<file path="src/rtl/bldc_pkg.sv">
// Shared types and hall decoding for the six-step BLDC commutator.
// BRAKE is only reachable in builds that define BLDC_BRAKE_EN.
package bldc_pkg;

    typedef enum logic [2:0] {
        IDLE,
        DEADTIME,
        DRIVE,
        FAULT,
        BRAKE
    } state_t;

    typedef logic [2:0] step_t;

    localparam step_t STEP_NONE = 3'd7;

    // One-hot phase vectors, bit 0 = A, bit 1 = B, bit 2 = C
    typedef struct packed {
        logic [2:0] hi;
        logic [2:0] lo;
    } phase_pair_t;

    function automatic step_t hall_to_step(input logic [2:0] code);
        step_t s;
        case (code)
            3'b001:  s = 3'd0;
            3'b011:  s = 3'd1;
            3'b010:  s = 3'd2;
            3'b110:  s = 3'd3;
            3'b100:  s = 3'd4;
            3'b101:  s = 3'd5;
            default: s = STEP_NONE;
        endcase
        return s;
    endfunction

    function automatic phase_pair_t hall_to_phases(input logic [2:0] code,
                                                   input logic dir);
        phase_pair_t p;
        case (code)
            3'b001:  p = '{hi: 3'b001, lo: 3'b010};
            3'b011:  p = '{hi: 3'b001, lo: 3'b100};
            3'b010:  p = '{hi: 3'b010, lo: 3'b100};
            3'b110:  p = '{hi: 3'b010, lo: 3'b001};
            3'b100:  p = '{hi: 3'b100, lo: 3'b001};
            3'b101:  p = '{hi: 3'b100, lo: 3'b010};
            default: p = '{hi: 3'b000, lo: 3'b000};
        endcase
        if (dir) begin
            p = '{hi: p.lo, lo: p.hi};
        end
        return p;
    endfunction

endpackage

</file>
<file path="src/rtl/hall_filter.sv">
// Two-flop hall synchronizer followed by a stability filter that accepts
// a code only after SAMPLES identical consecutive synchronized samples.
module hall_filter #(
    parameter int SAMPLES = 4
) (
    input  logic       clk,
    input  logic       reset,
    input  logic [2:0] hall,
    output logic [2:0] code,
    output logic       valid
);

    localparam int CW = $clog2(SAMPLES + 1);

    logic [2:0]    sync1;
    logic [2:0]    sync2;
    logic [2:0]    cand;
    logic [CW-1:0] run;
    logic [CW-1:0] run_next;

    // Length of the current run of identical samples, saturating at SAMPLES
    always_comb begin
        run_next = CW'(1);
        if (sync2 == cand) begin
            run_next = (run == CW'(SAMPLES)) ? run : run + 1'b1;
        end
    end

    always_ff @(posedge clk) begin
        if (reset) begin
            sync1 <= '0;
            sync2 <= '0;
            cand  <= '0;
            run   <= '0;
            code  <= '0;
            valid <= 1'b0;
        end else begin
            sync1 <= hall;
            sync2 <= sync1;
            cand  <= sync2;
            run   <= run_next;
            if (run_next >= CW'(SAMPLES)) begin
                code  <= sync2;
                valid <= 1'b1;
            end
        end
    end

endmodule

</file>
<file path="src/rtl/bldc_commutator.sv">
// Six-step trapezoidal BLDC commutator with dead time and latched fault.
// Define BLDC_BRAKE_EN to add the brake input and the low-side BRAKE state.
module bldc_commutator #(
    parameter int PWM_BITS        = 10,
    parameter int DEADTIME_CYCLES = 16,
    parameter int HALL_FILTER     = 4
) (
    input  logic                clk,
    input  logic                reset,
    input  logic                enable,
    input  logic                direction,
    input  logic [PWM_BITS-1:0] duty,
    input  logic [2:0]          hall,
    input  logic                fault_n,
    input  logic                fault_clear,
`ifdef BLDC_BRAKE_EN
    input  logic                brake,
`endif
    output logic                inha,
    output logic                inla,
    output logic                inhb,
    output logic                inlb,
    output logic                inhc,
    output logic                inlc,
    output logic                fault_latched,
    output logic                hall_error,
    output logic [2:0]          step,
    output logic                period_start
);

    import bldc_pkg::*;

    localparam int          DW      = $clog2(DEADTIME_CYCLES + 1);
    localparam logic [DW-1:0] DT_LOAD = DW'(DEADTIME_CYCLES - 1);

    state_t              state;
    state_t              state_next;
    logic [DW-1:0]       dcnt;
    logic [DW-1:0]       dcnt_next;
    step_t               ref_step;
    logic                ref_dir;
    logic                fault_s1;
    logic                fault_s;
    logic [PWM_BITS-1:0] carrier;
    logic [PWM_BITS-1:0] carrier_next;
    logic [PWM_BITS-1:0] duty_l;
    logic [PWM_BITS-1:0] duty_next;
    logic                pwm_next;
    logic [2:0]          hall_code;
    logic                hall_seen;
    logic                hall_bad;
    logic                hall_ok;
    step_t               hall_step;
    phase_pair_t         pair;
    logic [2:0]          gate_hi;
    logic [2:0]          gate_lo;
    logic [2:0]          hi_next;
    logic [2:0]          lo_next;
    step_t               step_next;

    hall_filter #(
        .SAMPLES(HALL_FILTER)
    ) u_hall_filter (
        .clk   (clk),
        .reset (reset),
        .hall  (hall),
        .code  (hall_code),
        .valid (hall_seen)
    );

    assign hall_bad   = (hall_code == 3'b000) || (hall_code == 3'b111);
    assign hall_ok    = hall_seen && !hall_bad;
    assign hall_error = hall_seen && hall_bad;
    assign hall_step  = hall_to_step(hall_code);
    assign pair       = hall_to_phases(hall_code, direction);

    // Gates are registered from next-cycle values, so duty is taken at the wrap
    assign carrier_next = carrier + 1'b1;
    assign duty_next    = (carrier_next == '0) ? duty : duty_l;
    assign pwm_next     = carrier_next < duty_next;

    always_comb begin
        state_next = state;
        dcnt_next  = dcnt;
        if (!fault_s) begin
            state_next = FAULT;
        end else begin
            unique case (state)
                IDLE: begin
`ifdef BLDC_BRAKE_EN
                    if (brake) begin
                        state_next = DEADTIME;
                        dcnt_next  = DT_LOAD;
                    end else
`endif
                    if (enable && hall_ok) begin
                        state_next = DEADTIME;
                        dcnt_next  = DT_LOAD;
                    end
                end
                DEADTIME: begin
`ifdef BLDC_BRAKE_EN
                    if (brake) begin
                        if (dcnt == '0) state_next = BRAKE;
                        else            dcnt_next  = dcnt - 1'b1;
                    end else
`endif
                    if (!enable || !hall_ok) begin
                        state_next = IDLE;
                    end else if (hall_step != ref_step) begin
                        dcnt_next = DT_LOAD;
                    end else if (dcnt == '0) begin
                        state_next = DRIVE;
                    end else begin
                        dcnt_next = dcnt - 1'b1;
                    end
                end
                DRIVE: begin
`ifdef BLDC_BRAKE_EN
                    if (brake) begin
                        state_next = DEADTIME;
                        dcnt_next  = DT_LOAD;
                    end else
`endif
                    if (!enable || !hall_ok) begin
                        state_next = IDLE;
                    end else if (hall_step != ref_step ||
                                 direction != ref_dir) begin
                        state_next = DEADTIME;
                        dcnt_next  = DT_LOAD;
                    end
                end
                FAULT: begin
                    if (fault_clear) state_next = IDLE;
                end
`ifdef BLDC_BRAKE_EN
                BRAKE: begin
                    if (!brake) begin
                        state_next = DEADTIME;
                        dcnt_next  = DT_LOAD;
                    end
                end
`endif
                default: state_next = IDLE;
            endcase
        end
    end

    always_comb begin
        hi_next   = 3'b000;
        lo_next   = 3'b000;
        step_next = STEP_NONE;
        if (state_next == DRIVE) begin
            hi_next   = pair.hi & {3{pwm_next}};
            lo_next   = pair.lo;
            step_next = hall_step;
        end
`ifdef BLDC_BRAKE_EN
        if (state_next == BRAKE) lo_next = 3'b111;
`endif
    end

    always_ff @(posedge clk) begin
        if (reset) begin
            state         <= IDLE;
            dcnt          <= '0;
            ref_step      <= STEP_NONE;
            ref_dir       <= 1'b0;
            fault_s1      <= 1'b1;
            fault_s       <= 1'b1;
            carrier       <= '0;
            duty_l        <= '0;
            period_start  <= 1'b0;
            gate_hi       <= 3'b000;
            gate_lo       <= 3'b000;
            step          <= STEP_NONE;
            fault_latched <= 1'b0;
        end else begin
            state         <= state_next;
            dcnt          <= dcnt_next;
            ref_step      <= hall_step;
            ref_dir       <= direction;
            fault_s1      <= fault_n;
            fault_s       <= fault_s1;
            carrier       <= carrier_next;
            duty_l        <= duty_next;
            period_start  <= (carrier_next == '0);
            gate_hi       <= hi_next;
            gate_lo       <= lo_next;
            step          <= step_next;
            fault_latched <= (state_next == FAULT);
        end
    end

    assign inha = gate_hi[0];
    assign inhb = gate_hi[1];
    assign inhc = gate_hi[2];
    assign inla = gate_lo[0];
    assign inlb = gate_lo[1];
    assign inlc = gate_lo[2];

endmodule
</file>
<file path="config.mk">
export PLATFORM = ihp-sg13g2
export DESIGN_NAME = bldc_commutator
export DESIGN_NICKNAME = d
export VERILOG_FILES = /design/src/rtl/bldc_pkg.sv /design/src/rtl/hall_filter.sv /design/src/rtl/bldc_commutator.sv
export SDC_FILE = /design/constraint.sdc
export NUM_CORES = 1
export LEC_CHECK = 0
export BUFFER_PORTS_ARGS = -buffer_cell sg13g2_buf_4
export CORE_MARGIN = 20
export CORE_UTILIZATION = 45
export CTS_CLUSTER_SIZE = 6
export DETAILED_ROUTE_END_ITERATION = 6
export PLACE_DENSITY_LB_ADDON = 0.2
export SYNTH_ARGS = -nofsm -noshare
export SYNTH_HDL_FRONTEND = slang
export SYNTH_SLANG_ARGS = --single-unit
export TNS_END_PERCENT = 5
</file>
<file path="constraint.sdc">
create_clock -name clk -period 1.75 [get_ports clk]
set_input_delay 0.0875 -clock clk [delete_from_list [all_inputs] [get_ports clk]]
set_output_delay 0.0875 -clock clk [all_outputs]
set_load 0.005 [all_outputs]
</file>
==> out/results.ini, run 1 <==
[worst_hold_path]
min_path_cells=3
min_path_type=in2reg
min_to=duty_l[1]
worstHoldStart=duty[1]

[cts]
clkLatencyLatePin_ps=330
cts_tree=done
cts_buffer_depth=2
root_buffer=buf_4
clk_pin_slew_ps=30
cts-buffers-inserted=17
h-tree-depth=4
cts.sinks=60

[critical_path]
end_kind=register
crit_chain=nand4_1 > nor4_2 > buf_2 > mux2_2 > nor2b_1 > a221oi_1 > a221oi_1 > o21ai_1 > buf_2 > a21oi_1
critPathKind=reg2reg
critPathBufInv=2
cp_data_required_time_ps=1950
reg2reg_depth=10
critical_path_arrival_ps=1800
crit_family=simple AND/OR/NAND/NOR gates
r2r-end=gate_hi[2]
cpPeakStageDelay_ps=220
start_kind=register
cp_slowest_cell=dfrbpq_1
worstPathMaxFanout=5
rr_startpoint=carrier[3]
r2r_slack_ps=160

[placement]
gp_congestion=0.4821
dp_hpwl_mm=6.776
place_area_mm2=0.006537
portBuffers=30

[synth]
ys.warnings.count=1
synth_cells=343
synth-seq-area-share_pct=52.84
synth_most_common_cell=dfrbpq_1
ys.flop_type=dfrbpq_1
yosysTopAreaCellShare_pct=52.84
syn-cell-area_mm2=0.005563
yosysTopAreaCell=dfrbpq_1
syn_avg_cell_area_um2=16.22
ys_types=27
synth_area_leaders=dfrbpq_1 53%, nand2_1 5.2%, nor2_1 5.1%, a21oi_1 5.1%, nor2b_1 4.2%
synthTopCellsByCount=60 x dfrbpq_1, 40 x nand2_1, 39 x nor2_1, 31 x a21oi_1, 26 x nor2b_1
ys_seq_elements=60

[floorplan]
fp.dieArea_mm2=0.02286
io-pin-count=31
num_tap_cells=0
initial_core_util_pct=47.40
die_w_um=151.2
coreArea_mm2=0.01174
rows=28
die_height_um=151.2

[finish]
final_util_pct=60.92
diodes=0
num-fill-cells=622
finalNetCount=499
area_growth_pct=28.51
drive_gt1_share_pct=11.20
fin_area_mm2=0.007149

[drt]
drt_first_pass_iters=4
top_layer=Metal4
dr.first_iter.drc_count=143
metal2_length_mm=4.627
drc=0
viasPerCell=5.191
ant_nets=0
dr_wl_metal3_mm=3.903
wl_mm=8.791
wl_metal4_um=260
dr_total_vias=2502
wl_per_cell_um=18.24

[sta]
fin_skew_ps=3.804
period_needed_ps=1591
finalHoldViolCount=0
drv_fanout=1
worst_pin_slew_ps=356.0
rsz0062_at_grt=false
relSlewSlack_pct=85.80
drv_slew=0
fmax_mhz=628.4
finalSetupViolCount=0
finalCritPeriodShare_pct=90.94

[power]
power_density_mw_per_mm2=429.8
vdd_ir_drop_max_mv=4.144
p_leak_nw=325.3
fin_total_pwr_mw=3.073

[global_routing]
grt_max_degree=17
grt_first_pass_wirelength_mm=14.80
grt_pass1_vias=2531
overflow=0
antenna_found_initial=0
grt_use_total_pct=5.780

[job]
cap_viol_max_count=0

[run_status]
failed_checks=max-fanout violations
status=finished, violations left

-- power breakdown --
part	internal (mW)	total (mW)	switching (mW)
clock	0.693	1.08	0.382
sequential	1.86	1.87	0.0111
combinational	0.0632	0.125	0.0615
-- cells in the final DEF (no fill, tap or decap), drive strengths merged, types with 7 or more instances in the layout --
| master | netlist | routed |
|---|---|---|
| dfrbpq | 60 | 60 |
| and2 | 7 | 7 |
| tiehi | 1 | 60 |
| inv | 14 | 18 |
| nor2 | 39 | 39 |
| nand2b | 8 | 8 |
| nor3 | 13 | 13 |
| nor2b | 26 | 26 |
| o21ai | 25 | 25 |
| or2 | 7 | 7 |
| buf | 14 | 80 |
| a21oi | 31 | 31 |
| dlygate4sd3 | 0 | 10 |
| nand2 | 40 | 40 |
| xnor2 | 15 | 15 |
-- layout make-up --
type / count / area (um2) / share of cell area (%)
clock buffers: 17 / 391.9 / 5.482
repair buffers: 73 / 843.7 / 11.80
clock inverters: 4 / 21.77 / 0.3046
multi-input cells: 254 / 2440 / 34.14
tie cells: 60 / 435.5 / 6.091
flip-flops and latches: 60 / 2939 / 41.12
inverters: 14 / 76.20 / 1.066
-- layer usage --
metal | vias up | GRT usage, %
Metal3 | 45 | 9.173
Metal2 | 1045 | 14.55
Metal5 | - | 0
Metal4 | 0 | 0
Metal1 | 1412 | -
-- logic make-up after synthesis --
group                  count (synthesis)  synth area share, %
AND/OR/NAND/NOR                      161                24.98
multiplexers                           6                1.957
flip-flops                            60                52.84
AO/OA/AOI/OAI                         68                11.94
XOR/XNOR                              19                4.958
other                                  1               0.1305
buffers and inverters                 28                3.196
-- timing repair --
action                                  4_1_cts  5_1_grt
hold endpoints to repair                     10        0
pin swaps                                     1        2
endpoints found under the setup margin        3        3
hold buffers                                 10        0
gates resized for setup                       0        2
setup buffers                                 1        3
-- worst register-to-register path, stage by stage, from the launching register on --
cell and delay, ps:
dfrbpq_1 220, nand4_1 180, nor4_2 140, buf_2 150, mux2_2 220, nor2b_1 80, a221oi_1 100, a221oi_1 110
o21ai_1 100, buf_2 110, a21oi_1 60
-- worst max-delay path by stage --
stage	startpoint	end	slack, ps	cells past startpoint
6_report	carrier[3]	gate_hi[2]	160	10
5_1_grt	carrier[3]	gate_hi[1]	10	10
4_1_cts	carrier[3]	gate_hi[2]	20	10
3_5_place_dp	carrier[3]	gate_hi[2]	-30	9
3_3_place_gp	carrier[3]	gate_hi[2]	60	9
2_1_floorplan	carrier[6]	gate_hi[0]	210	8
-- state kept, by name (all words and copies together), names as in the netlist, 2 cells and up --
signal and count:
ref_step 3, carrier 10, u_hall_filter.cand 3, gate_hi 3, duty_l 10, u_hall_filter.run 3, u_hall_filter.sync2 3, u_hall_filter.code 3
step 3, state 2, u_hall_filter.sync1 3, gate_lo 3, dcnt 5
-- per-stage QoR --
step | hold slack, ps | std cells | setup WS, ps | TNS [ps]
floorplan | 177.6 | 402 | 210.2 | 0
global placement | 240.8 | 447 | 57.51 | 0
detailed placement | 241.6 | 447 | -27.00 | -68.57
CTS | 30.63 | 479 | 24.79 | 0
global route | 26.52 | 482 | 12.52 | 0
finish | 43.03 | 482 | 158.6 | 0
(Power assumes the default switching activity.)
==> inputs of run 2 (changes only) <==
- SETUP_SLACK_MARGIN: not set -> 0.3
==> out/results.ini, run 2 (synthesis results as in run 1) <==
[power]
sw_frac_of_total_pct=15.13  ; +0.34 points
power_density_mw_per_mm2=435.6  ; +1.3%
p_leak_nw=316.1  ; -2.8%
internal_power_mw=2.691  ; +2.8%
power.share.clock_pct=36.9  ; +1.9 points
p_sw_mw=0.4798  ; +5.6%
pwr-share-comb_pct=4.0  ; about the same
p_seq_share_pct=59.1  ; -1.8 points
vdd_ir_drop_max_mv=6.706  ; +62%

[cts]
cts-buffers-inserted=17  ; unchanged
cts_buffer_depth=2  ; unchanged
h-tree-depth=4  ; unchanged
root_buffer=buf_4
clk_pin_slew_ps=30  ; about the same
clkLatencyLatePin_ps=330  ; about the same
cts.sinks=60  ; unchanged
cts_tree=done

[worst_hold_path]
min_to=fault_latched
min_path_cells=3  ; unchanged
worstHoldStart=fault_clear
min_path_type=in2reg

[finish]
drive_gt1_share_pct=12.25  ; +1.0 points
diodes=0  ; unchanged
area_growth_pct=30.85
final_util_pct=62.03  ; +1.1 points
fin_area_mm2=0.007279  ; +1.8%
num-fill-cells=630  ; +1.3%
finalNetCount=504  ; +1.0%
layout_common_cells=60 x tiehi, 55 x dfrbpq_1, 45 x buf_1
final_common_cell=tiehi
top_regs=carrier: 10 flops, duty_l: 10 flops, dcnt: 5 flops

[job]
cap_viol_max_count=0  ; unchanged

[sta]
setup_ws_ps=203.1  ; +44.50 ps
finalHoldViolCount=0  ; unchanged
hold_ws_ps=18.76  ; -24.28 ps
worst_pin_slew_ps=254.8  ; -101.1 ps
finalSetupViolCount=0  ; unchanged
drv_fanout=1  ; unchanged
fmax_mhz=646.5  ; +2.9%
finalCritPeriodShare_pct=88.39  ; -2.5 points
drv_slew=0  ; unchanged
setup_tns_ps=0  ; unchanged
relSlewSlack_pct=89.84  ; +4.0 points
period_needed_ps=1547  ; -44.50 ps
rsz0062_at_grt=true
fin_skew_ps=6.554  ; +2.749 ps

[drt]
drc=0  ; unchanged
wl_mm=9.036  ; +2.8%
dr.first_iter.drc_count=146  ; +2.1%
wl_per_cell_um=18.14  ; -0.52%
viasPerCell=5.207  ; +0.31%
ant_nets=0  ; unchanged
dr_total_vias=2593  ; +3.6%
drt_first_pass_iters=4  ; unchanged

[floorplan]
rows=28  ; unchanged
die_height_um=151.2  ; unchanged
num_tap_cells=0  ; unchanged
fp.dieArea_mm2=0.02286  ; unchanged
io-pin-count=31  ; unchanged
die_w_um=151.2  ; unchanged
initial_core_util_pct=47.40  ; unchanged
coreArea_mm2=0.01174  ; unchanged

[global_routing]
grt_pass1_vias=2543  ; +0.47%
grt_first_pass_wirelength_mm=14.74  ; -0.44%
overflow=0  ; unchanged
grt_max_degree=17  ; unchanged
grt_use_total_pct=5.834  ; +0.054 points
antenna_found_initial=0  ; unchanged

[placement]
place_area_mm2=0.006492  ; -0.69%
dp_hpwl_mm=6.631  ; -2.1%
gp_congestion=0.4831  ; +0.21%
portBuffers=30  ; unchanged
place_ws_ps=16.92  ; +43.92 ps

[run_status]
status=finished, violations left
failed_checks=max-fanout violations

[critical_path]
end_kind=register
rr_startpoint=carrier[4]
start_kind=register
critPathKind=reg2reg
cp_data_required_time_ps=1960  ; about the same
worstPathMaxFanout=5  ; unchanged
r2r-end=gate_hi[2]
reg2reg_depth=10  ; unchanged
critical_path_arrival_ps=1750  ; -50 ps
r2r_slack_ps=200  ; +40 ps

run 2: cell types whose count changed in the layout (fill, tap and decap cells not counted), sizes merged:
cell	previous run	this run
buf	80	96
run 2: cell type report:
class,instances,area (um2),share of cell area (%)
Multi-Input combinational cell,254,2444,33.57
Clock buffer,28,471.7,6.481
Sequential cell,60,2948,40.50
Timing Repair Buffer,78,881.8,12.11
Tie cell,60,435.5,5.982
Clock inverter,4,21.77,0.2991
Inverter,14,76.20,1.047
run 2: layer usage:
layer | share of wire, % | vias to the layer above | track usage [%] | wire (um)
Metal5 | 0 | - | 0 | 0
Metal1 | - | 1441 | - | -
Metal2 | 54 | 1112 | 15.09 | 4924
Metal4 | 3.0 | 0 | 0.02050 | 270
Metal3 | 43 | 40 | 8.936 | 3841
run 2: worst max-delay path by stage:
stage                     from         end  slack [ps]  cells after the start
floorplan           carrier[2]  gate_hi[0]         260                      8
global placement    carrier[3]  gate_hi[2]          80                      8
detailed placement  carrier[6]  gate_hi[2]          20                      8
CTS                 carrier[1]  gate_hi[2]         170                     10
global route        carrier[3]  gate_hi[1]          80                      9
finish              carrier[4]  gate_hi[2]         200                     10
run 2: through the flow:
step | power (mW) | std cells
after floorplan | 1.957 | 402
after global placement | 1.996 | 440
after detailed placement | 1.999 | 440
after CTS | 3.198 | 490
after global routing | 3.285 | 498
final | 3.171 | 498
run 2: timing repair:
| action | in CTS | in global routing |
|---|---|---|
| pin swaps | 6 | 6 |
| endpoints found under the hold margin | 9 | 1 |
| endpoints found under the setup margin | 11 | 14 |
| setup buffers | 9 | 7 |
| gates cloned | 0 | 0 |
| resized for setup | 3 | 3 |
| hold buffers | 9 | 1 |
run 2: power by group through the flow:
stage	sequential, mW	combinational (mW)	clock, mW
CTS	1.87	0.122	1.20
detailed placement	1.89	0.107	0
floorplan	1.89	0.0684	0
global placement	1.89	0.106	0
global route	1.87	0.142	1.27
finish	1.87	0.127	1.17
run 2: worst max-delay path, stage by stage (launching register included):
cell and delay, ps:
dfrbpq_1 220, nand2_1 110, nor4_2 170, buf_2 130
mux2_2 200, buf_1 80, nand2_1 40, a21o_1 100
a221oi_1 70, o21ai_1 190, a21oi_1 110
==> inputs of run 3 (changes only) <==
- RECOVER_POWER: not set -> 25
==> out/results.ini, run 3 (synthesis results as in run 1) <==
[critical_path]
cpPeakStageDelay_ps=220  ; about the same
crit_family=compound AO/OA/AOI/OAI gates
r2r-end=gate_hi[2]
start_kind=register
startpoint=carrier[4]
reg2reg_depth=10  ; unchanged
critPathBufInv=2  ; unchanged
path_common_cell=nand2_1
cp_slowest_cell=dfrbpq_1
worstPathMaxFanout=5  ; unchanged
crit_chain=nand2_1 > nor4_2 > buf_2 > mux2_2 > buf_1 > nand2_1 > a21o_1 > a221oi_1 > o21ai_1 > a21oi_1
rr_startpoint=carrier[4]
cp_data_required_time_ps=1960  ; about the same
r2r_slack_ps=200  ; about the same
end_kind=register
critPathKind=reg2reg
critical_path_arrival_ps=1750  ; about the same

[global_routing]
overflow=0  ; unchanged
grt_first_pass_wirelength_mm=14.74  ; unchanged
grt_use_total_pct=5.834  ; unchanged
antenna_found_initial=0  ; unchanged
grt_max_degree=17  ; unchanged
grt_pass1_vias=2543  ; unchanged

[drt]
dr_total_vias=2586  ; -0.27%
drc=0  ; unchanged
ant_nets=0  ; unchanged
metal2_length_mm=4.942  ; +0.37%
wl_metal4_um=284  ; +5.2%
wl_mm=9.041  ; about the same
dr_wl_metal3_mm=3.814  ; -0.70%
dr.first_iter.drc_count=163  ; +12%
viasPerCell=5.193  ; -0.27%
wl_per_cell_um=18.15  ; about the same
drt_first_pass_iters=4  ; unchanged

[power]
vdd_ir_drop_max_mv=6.700  ; about the same
p_leak_nw=315.3  ; -0.28%
power_density_mw_per_mm2=435.4  ; about the same

[sta]
finalHoldViolCount=0  ; unchanged
drv_slew=0  ; unchanged
rsz0062_at_grt=true
period_needed_ps=1548  ; +0.9880 ps
fin_skew_ps=6.473  ; -0.08052 ps
worst_pin_slew_ps=254.8  ; unchanged
drv_fanout=1  ; unchanged
relSlewSlack_pct=89.84  ; unchanged
setup_tns_ps=0  ; unchanged
fmax_mhz=646.1  ; about the same
finalCritPeriodShare_pct=88.45  ; about the same
finalSetupViolCount=0  ; unchanged

[finish]
area_growth_pct=30.85  ; unchanged
drive_gt1_share_pct=11.04  ; -1.2 points
final_util_pct=62.03  ; unchanged
layout_common_cells=60 x tiehi, 55 x dfrbpq_1, 45 x buf_1
top_regs=carrier: 10 flops, duty_l: 10 flops, dcnt: 5 flops
final_common_cell=tiehi
instances_no_fill=498  ; unchanged
diodes=0  ; unchanged
finalNetCount=504  ; unchanged

[placement]
dp_hpwl_mm=6.631  ; unchanged
placed_cells=440  ; unchanged
portBuffers=30  ; unchanged
gp_congestion=0.4831  ; unchanged

[worst_hold_path]
worstHoldStart=fault_clear
min_path_type=in2reg
min_path_cells=3  ; unchanged
min_to=fault_latched

[cts]
clk_pin_slew_ps=30  ; about the same
clkLatencyLatePin_ps=330  ; about the same
cts.sinks=60  ; unchanged
h-tree-depth=4  ; unchanged
cts_tree=done
cts_buffer_depth=2  ; unchanged
cts-buffers-inserted=17  ; unchanged
root_buffer=buf_4

[floorplan]
die_w_um=151.2  ; unchanged
num_tap_cells=0  ; unchanged
die_height_um=151.2  ; unchanged
fp.dieArea_mm2=0.02286  ; unchanged
initial_core_util_pct=47.40  ; unchanged
rows=28  ; unchanged
coreArea_mm2=0.01174  ; unchanged
io-pin-count=31  ; unchanged

[job]
cap_viol_max_count=0  ; unchanged

[run_status]
status=finished, violations left
failed_checks=max-fanout violations

run 3: cell count changes in the layout (fill, tap and decap cells not counted), sizes merged:
cell         change
buf              -6
dlygate4sd2      +6
run 3: timing repair:
| action | 4_1_cts | 5_1_grt |
|---|---|---|
| pin swaps | 6 | 6 |
| resized for setup | 3 | 3 |
| hold buffers | 9 | 1 |
| gates cloned | 0 | 0 |
| setup buffers | 9 | 7 |
| endpoints found under the hold margin | 9 | 1 |
| endpoints found under the setup margin | 11 | 14 |
run 3: layer usage:
metal,vias up,part of all wire [%],global-route usage [%]
Metal5,-,0,0
Metal3,42,42,8.936
Metal1,1441,-,-
Metal4,0,3.1,0.02050
Metal2,1103,55,15.09
run 3: layout make-up:
| cell class | instances | area, um2 |
|---|---|---|
| inverter | 14 | 76.20 |
| tie | 60 | 435.5 |
| clock buffer | 28 | 471.7 |
| sequential | 60 | 2948 |
| fill | 630 | 4456 |
| timing repair buffer | 78 | 881.8 |
| multi-input combinational | 254 | 2444 |
| clock inverter | 4 | 21.77 |
run 3: tightest hold or removal path: stages:
cell     delay (ps)
buf_4            60
o21ai_1          60
nor2b_1         100
run 3: power by group:
group          internal (mW)  switching, mW
Clock                  0.765          0.405
Sequential              1.86         0.0113
Combinational         0.0635         0.0629
run 3: worst max path at each step:
stage | end | depth (start not counted)
after global placement | gate_hi[2] | 8
after CTS | gate_hi[2] | 10
after global routing | gate_hi[1] | 9
after floorplan | gate_hi[0] | 8
after detailed placement | gate_hi[2] | 8
final | gate_hi[2] | 10
run 3: metrics by stage:
step	power (mW)	area, um2	setup WS, ps	hold slack [ps]
after detailed placement	1.999	6492	16.92	242.8
after floorplan	1.957	5997	263.4	177.6
after CTS	3.198	7207	174.5	5.223
final	3.170	7279	202.1	19.20
after global routing	3.284	7279	78.50	5.445
after global placement	1.996	6492	79.69	241.4
